File: src/rtl/penc_pkg.sv
// penc_pkg: shared constants and helpers for the registered priority encoder.
package penc_pkg;
  localparam int PENC_N_MAX = 64;
  function automatic logic [PENC_N_MAX-1:0] onehot(input logic [5:0] idx);
    return PENC_N_MAX'(1) << idx;
  endfunction
  // Rotates the low n bits of v down by sh (sh < n); bit k of the result is v[(k+sh) mod n].
  function automatic logic [PENC_N_MAX-1:0] rot_down(input logic [PENC_N_MAX-1:0] v, input logic [5:0] sh, input int n);
    logic [PENC_N_MAX-1:0] m;
    logic [2*PENC_N_MAX-1:0] d;
    m = (n >= PENC_N_MAX) ? '1 : ((PENC_N_MAX'(1) << n) - PENC_N_MAX'(1));
    d = {PENC_N_MAX'(0), v & m} | ({PENC_N_MAX'(0), v & m} << n);
    return PENC_N_MAX'(d >> sh) & m;
  endfunction
endpackage

File: src/rtl/priority_encoder_rr_prio_search.sv
// prio_search: picks the first set bit searching downward from i_start-1, wrapping to N-1.
import penc_pkg::*;
module prio_search #(
  parameter int N = 8
) (
  input  logic [N-1:0]         i_vec,
  input  logic [$clog2(N)-1:0] i_start,
  output logic [$clog2(N)-1:0] o_idx,
  output logic                 o_found
);
  localparam int W = $clog2(N);
  logic [N-1:0] w_rot;
  logic [W-1:0] w_j;
  logic [W:0]   w_sum;
  assign w_rot = N'(rot_down(PENC_N_MAX'(i_vec), 6'(i_start), N));
  always_comb begin
    w_j = '0;
    for (int k = 0; k < N; k++) w_j = w_rot[k] ? W'(k) : w_j;
  end
  assign w_sum   = {1'b0, w_j} + {1'b0, i_start};
  assign o_idx   = (w_sum >= (W+1)'(N)) ? W'(w_sum - (W+1)'(N)) : W'(w_sum);
  assign o_found = |i_vec;
endmodule

File: src/rtl/priority_encoder_rr.sv
// priority_encoder_rr: sticky-request priority encoder with valid/ready output.
// Define PRIO_ENC_RR_EN for round-robin rotation; otherwise highest index wins.
import penc_pkg::*;
module priority_encoder_rr #(
  parameter int N = 8,
  localparam int W = $clog2(N)
) (
  input  logic         clk,
  input  logic         rst_n,
  input  logic [N-1:0] req,
  input  logic         out_ready,
  output logic         out_valid,
  output logic [W-1:0] out_idx,
  output logic [N-1:0] out_onehot,
  output logic         busy
);
  logic [N-1:0] r_pend;
  logic         r_valid;
  logic [W-1:0] r_idx;
  logic [N-1:0] w_eff;
  logic         w_free;
  logic         w_load;
  logic         w_found;
  logic [W-1:0] w_win;
  logic [W-1:0] w_start;
  assign w_eff  = r_pend | req;
  assign w_free = !r_valid || out_ready;
  assign w_load = w_free && w_found;
`ifdef PRIO_ENC_RR_EN
  logic [W-1:0] r_ptr;
  always_ff @(posedge clk or negedge rst_n)
    if (!rst_n) r_ptr <= '0;
    else if (w_load) r_ptr <= w_win;
  assign w_start = r_ptr;
`else
  assign w_start = '0;
`endif
  prio_search #(.N(N)) u_search (
    .i_vec   (w_eff),
    .i_start (w_start),
    .o_idx   (w_win),
    .o_found (w_found)
  );
  always_ff @(posedge clk or negedge rst_n)
    if (!rst_n) begin
      r_pend  <= '0;
      r_valid <= 1'b0;
      r_idx   <= '0;
    end else begin
      r_pend  <= w_load ? (w_eff & ~N'(onehot(6'(w_win)))) : w_eff;
      r_valid <= w_free ? w_found : r_valid;
      r_idx   <= w_load ? w_win : r_idx;
    end
  assign out_valid  = r_valid;
  assign out_idx    = r_idx;
  assign out_onehot = r_valid ? N'(onehot(6'(r_idx))) : '0;
  assign busy       = |r_pend || r_valid;
endmodule

File: config.mk
export PLATFORM = asap7
export DESIGN_NAME = priority_encoder_rr
export DESIGN_NICKNAME = d
export VERILOG_FILES = /design/src/rtl/penc_pkg.sv /design/src/rtl/priority_encoder_rr_prio_search.sv /design/src/rtl/priority_encoder_rr.sv
export SDC_FILE = /design/constraint.sdc
export NUM_CORES = 1
export LEC_CHECK = 0
export ABC_AREA = 1
export BUFFER_PORTS_ARGS = -buffer_cell BUFx2_ASAP7_75t_R
export CORE_MARGIN = 1
export CORE_UTILIZATION = 55
export CORNER = BC
export CTS_CLUSTER_DIAMETER = 40
export DETAILED_ROUTE_END_ITERATION = 10
export PLACE_DENSITY_LB_ADDON = 0.08
export SYNTH_ARGS = -nofsm -noshare
export SYNTH_HDL_FRONTEND = slang
export SYNTH_HIERARCHICAL = 1
export SYNTH_MINIMUM_KEEP_SIZE = 0
export SYNTH_SLANG_ARGS = --single-unit
File: constraint.sdc
# times in ps, capacitances in fF
create_clock -name clk -period 335 [get_ports clk]
set_input_delay 16.75 -clock clk [delete_from_list [all_inputs] [get_ports clk]]
set_output_delay 16.75 -clock clk [all_outputs]
set_load 5 [all_outputs]
# Yosys cells after proc, flatten, opt, wreduce, memory -nomap -nowiden
# Cells that the tools add are included.
[classes]
magnitude_cmp = 1
reduce_logical = 6
n_mux = 10
add_sub_neg = 1
n_bitwise = 4
shift = 2
[op_table]
columns = ["cell", "n"]
rows = [
  ["2-to-1 mux 3 bit", 7],
  ["2-to-1 mux 8 bit", 2],
  ["OR reduction 8 bit", 2],
  ["left shift 1 x 3 -> 8 bit (first input constant)", 2],
  ["bitwise AND 8 bit", 1],
  ["NOT 8 bit", 1],
  ["OR 8 x 1 -> 8 bit (second input constant)", 1],
  ["OR 8 bit", 1],
  ["greater-or-equal comparator 3 x 4 -> 1 bit (second input constant)", 1],
  ["subtractor 3 x 1 -> 3 bit (second input constant)", 1],
  ["logical OR 1 bit", 2],
  ["logical AND 1 bit", 1],
  ["logical NOT 1 bit", 1],
  ["2-to-1 mux 1 bit", 1],
]
[word_totals]
inputBits = 11
wordCells = 27
reg_bits = 12
output_inout_bits = 13

# Longest topological paths before layout
[logic_depth]
depth_word = 15
depth_mapped = 18
ltp_nobuf = 17

# Modules after synthesis
# Netlist, hierarchy kept.
[by_module_without_submodules]
columns = ["module", "n_inst", "cells_per_inst", "area_per_inst_um2", "seq_area_each_um2"]
rows = [
  ["priority_encoder_rr", 1, 91, 11.139, 4.549],
  ["prio_search", 1, 77, 8.894, 0.000],
]

# Least setup slack after synthesis
# Ideal clock, no wire load.
[synth_path]
kind = "reg2reg"
start = "register r_pend[5]"
end = "register r_pend[5]"
synth_period_minus_slack_ps = 270.0
arrival_time_ps = 255.0
path_buffers = 1
stages_incl_launch_ff = 18
slack_ps = 65.0
t_required_ps = 319.9
setup_ps = 15.1
cell_sequence = "DFFASRHQNx1 -> INVx1 -> NOR2x1 -> INVx1 -> NAND2x1 -> AOI21x1 -> OAI21x1 -> NAND2x2 -> NOR2x1 -> INVx1 -> OAI21x1 -> FAx1 -> INVx1 -> BUFx2 -> INVx1 -> NAND2x1 -> NOR2x1 -> AOI21x1"
[synth_via]
elab_chain_len = 11
word_cells_on_any_way = 14
classes_between = "add/sub (1); order compare (1); shift (1); mux (5); bitwise (4); reduce/logical (2)"
[synth_rtl]
columns = ["item", "line_no", "text"]
rows = [
  ["from (decl)", "priority_encoder_rr.sv:17", "logic [N-1:0] r_pend;"],
  ["from (signal assigned)", "priority_encoder_rr.sv:50", "r_pend <= w_load ? (w_eff & ~N'(onehot(6'(w_win)))) : w_eff;"],
  ["OR 8 bit *", "priority_encoder_rr.sv:26", "assign w_eff = r_pend | req;"],
  ["via w_eff[5]", "priority_encoder_rr.sv:20", "logic [N-1:0] w_eff;"],
  ["OR 8 x 1 -> 8 bit *", "penc_pkg.sv:12", "d = {PENC_N_MAX'(0), v & m} | ({PENC_N_MAX'(0), v & m} << n);"],
  ["2-to-1 mux 3 bit * (3 in series)", "priority_encoder_rr_prio_search.sv:18", "for (int k = 0; k < N; k++) w_j = w_rot[k] ? W'(k) : w_j;"],
  ["greater-or-equal comparator 3 x 4 -> 1 bit or subtractor 3 x 1 -> 3 bit (tied branches)", "priority_encoder_rr_prio_search.sv:21", "assign o_idx = (w_sum >= (W+1)'(N)) ? W'(w_sum - (W+1)'(N)) : W'(w_sum);"],
  ["2-to-1 mux 3 bit *", "priority_encoder_rr_prio_search.sv:21", ""],
  ["via w_win[1]", "priority_encoder_rr.sv:24", "logic [W-1:0] w_win;"],
  ["left shift 1 x 3 -> 8 bit *", "penc_pkg.sv:5", "return PENC_N_MAX'(1) << idx;"],
  ["NOT 8 bit *", "priority_encoder_rr.sv:50", ""],
  ["bitwise AND 8 bit *", "priority_encoder_rr.sv:50", ""],
  ["2-to-1 mux 8 bit *", "priority_encoder_rr.sv:50", ""],
]
# Mark *: on every way through the listed nets, which the timed path passes. The rest lies on a longest branch.
# A chain may end at the register's enable or synchronous reset.

# Worst setup path after layout
[layout_path]
start = "register r_pend[5]"
end = "register r_pend[1]"
# Same word-level chain as after synthesis.

==> impl_metrics.tcl <==
set metrics [dict create \
    grt_use_total 0.0708 \
    status "complete, no violations" \
    critPathLaunchType "flop" \
    dieArea_um2 64.6 \
    finalHoldViolCount 0 \
    p_sw_frac 0.512 \
    drive_gt1_frac 0.246 \
    cts_tree "built" \
    fin_crit_sh 0.849 \
    fin_crit_ps 285 \
    insertion_delay_ps 30 \
    htreeDepth 1 \
    synth_ff_type "DFFASRHQNx1" \
    synth_warnings 33 \
    cts_root_buffer "BUFx2" \
    antenna_left 0 \
    rsz0062_at_grt "no" \
    cts_setup_buffers 0 \
    hp-class "input pin to flop" \
    ys_seq_area_frac 0.227 \
    drt_iter0_drc 6 \
    drv_cap 0 \
    arrival_ps 302 \
    route.detailed.drc 0 \
    synthesis.area_um2 20.0 \
    setup_viol 0 \
    r2r_slack_ps 50 \
    boundaryPins 24 \
    area_growth_pct 16.7 \
    grt_max_degree 11 \
    rows 22 \
    clock_sinks 12 \
    die_w_um 8.04 \
    netlist.area_leader.share 0.227 \
    fin_nets 221 \
    p_int_uw 136 \
    ys_seq_elements 12 \
    p_leak_nw 12.4 \
    dp_hpwl_um 296 \
    p_total_uw 278 \
    p_per_area_mw_per_mm2 11900 \
    ys_async_sr_fraction 1.00 \
    worst_pin_slew_ps 77.2 \
    core_um2 35.6 \
    slew_headroom 0.759 \
    ys_types 28 \
    cp-end-kind "flop" \
    initial_core_util 0.563 \
    synth_area_leaders "DFFASRHQNx1 (23%), AOI21x1 (15%), OAI21x1 (12%)" \
    drt_pass1_iterations 2 \
    tns_ps 0 \
    die_y_um 8.04 \
    power_frac_comb 0.598 \
    clkPwrFrac 0.105 \
    io_buffers 23 \
    finalMaxSlewViolations 0 \
    overflow 0 \
    cp.required_ps 353 \
    ctsLongestPathBuffers 2 \
    clk_pin_slew_ps 16 \
    yosys.area.top_type "DFFASRHQNx1" \
    cts_buffers 3 \
    p_sw_uw 142 \
    grt_pass1_wl_um 605 \
    wl_per_cell_um 1.38 \
    antenna_cells 0 \
    fin_skew_ps 1.46 \
    syn_area_per_cell_um2 0.119 \
    via_per_inst 5.73 \
    crit_type "flop to flop" \
    cp_max_fo 5 \
    synth_cells 168 \
    grt_pass1_vias 1461 \
    wirelength_um 347 \
    place_congestion 0.535 \
    vdd_drop_max_mv 2.47 \
    fmax_mhz 3510 \
    seq_power_share 0.296 \
    vias 1438 \
]
-- critical path: stages (launching register included) --
cell         delay [ps]
DFFASRHQNx1          46
INVx1                 9
NOR2x1               12
INVx1                16
NAND2x1              18
AOI21x1              12
OAI21x1              14
NAND2x2              10
NOR2x1               14
INVx1                10
OAI21x1              14
FAx1                 13
INVx1                23
INVx1                21
NAND2x1              18
NOR2x1               12
AOI21x1              10
-- sequential cells by signal (all words and copies together), names as in the netlist --
register   flops
r_pend         8
out_idx        3
out_valid      1
-- synth_stat cells (2+ instances only) --
| cell | number |
|---|---|
| AND2x2 | 3 |
| AND3x1 | 6 |
| AND4x1 | 4 |
| AOI21x1 | 26 |
| BUFx2 | 2 |
| BUFx4f | 2 |
| DFFASRHQNx1 | 12 |
| INVx1 | 26 |
| INVx5 | 2 |
| NAND2x1 | 20 |
| NAND2x2 | 11 |
| NOR2x1 | 16 |
| NOR3x1 | 3 |
| OAI21x1 | 21 |
-- per-stage QoR --
| stage | setup slack [ps] | util | cells | hold WS (ps) | cell area, um2 |
|---|---|---|---|---|---|
| 2_1_floorplan | 65.0 | - | 183 | -0.153 | 20.7 |
| 3_3_place_gp | 55.2 | 0.642 | 244 | 21.2 | 22.9 |
| 3_5_place_dp | 51.9 | 0.642 | 244 | 21.1 | 22.9 |
| 4_1_cts | 50.2 | 0.656 | 251 | 0.398 | 23.4 |
| 5_1_grt | 39.0 | 0.656 | 251 | 0.103 | 23.4 |
| 6_report | 50.5 | 0.656 | 251 | 0.511 | 23.4 |
-- layout make-up --
class	instances	area [um2]
Inverter	30	1.47
Tap cell	44	1.28
Timing Repair Buffer	27	1.97
Sequential cell	12	4.55
Fill cell	209	12.2
Clock buffer	3	0.219
Multi-Input combinational cell	118	13.1
Tie cell	17	0.744
-- power groups by stage --
stage	clock network (mW)	registers (mW)	logic [mW]
final	0.0293	0.0824	0.166
after global placement	0	0.0833	0.163
after CTS	0.0296	0.0824	0.166
after floorplan	0	0.0818	0.148
after global routing	0.0313	0.0833	0.174
after detailed placement	0	0.0837	0.164
-- repair_timing --
item,in CTS,in global routing
endpoints found under the hold margin,13,0
hold buffers,4,0
gates resized for setup,0,0
setup endpoints to repair,0,0
-- worst paths after layout --
check / to / from / cells past startpoint
setup / recovery: r_pend[1]$_DFF_PN0_ / r_pend[5]$_DFF_PN0_ / 16
hold / removal: r_pend[2]$_DFF_PN0_ / req[2] / 3
setup reg to reg: r_pend[1]$_DFF_PN0_ / r_pend[5]$_DFF_PN0_ / 16
hold reg to reg: out_valid$_DFFE_PN0P_ / out_valid$_DFFE_PN0P_ / 1
max in group asynchronous: r_pend[5]$_DFF_PN0_ / rst_n / 4
min in group asynchronous: r_pend[4]$_DFF_PN0_ / rst_n / 3
-- logic make-up (layout without fill, tap and decap cells) --
kind of cell             Yosys count  after routing  synth area share
AND/OR/NAND/NOR                   67             67             0.347
AO/OA/AOI/OAI                     47             47             0.274
buffers and inverters             36             60             0.113
flip-flops                        12             12             0.227
XOR/XNOR                           3              3            0.0247
other                              2             17           0.00437
adder cells (fa/ha/maj)            1              1            0.0102
-- routing by layer --
| layer | vias to the layer above | GRT usage | wire length, um |
|---|---|---|---|
| M1 | 595 | - | - |
| M2 | 767 | 0.162 | 140 |
| M3 | 62 | 0.137 | 165 |
| M4 | 14 | 0.0258 | 29 |
| M5 | 0 | 0.0212 | 11 |
| M6 | 0 | 0 | 0 |
| M7 | - | 0 | 0 |
-- layout by cell type (no fill, tap or decap) --
cell type / instances
AND2x2: 3
AND3x1: 6
AND4x1: 4
AOI21x1: 26
BUFx2: 30
DFFASRHQNx1: 12
FAx1: 1
INVx1: 26
INVx2: 1
INVx3: 1
INVx5: 2
NAND2x1: 20
NAND2x2: 11
NAND3x1: 1
NOR2x1: 16
NOR2x2: 1
NOR3x1: 3
OAI21x1: 21
OR4x1: 1
OR5x1: 1
TIEHIx1: 12
TIELOx1: 5
XNOR2x2: 1
XOR2x1: 1
XOR2x2: 1
Note: power is estimated with default switching activity, not from simulation.
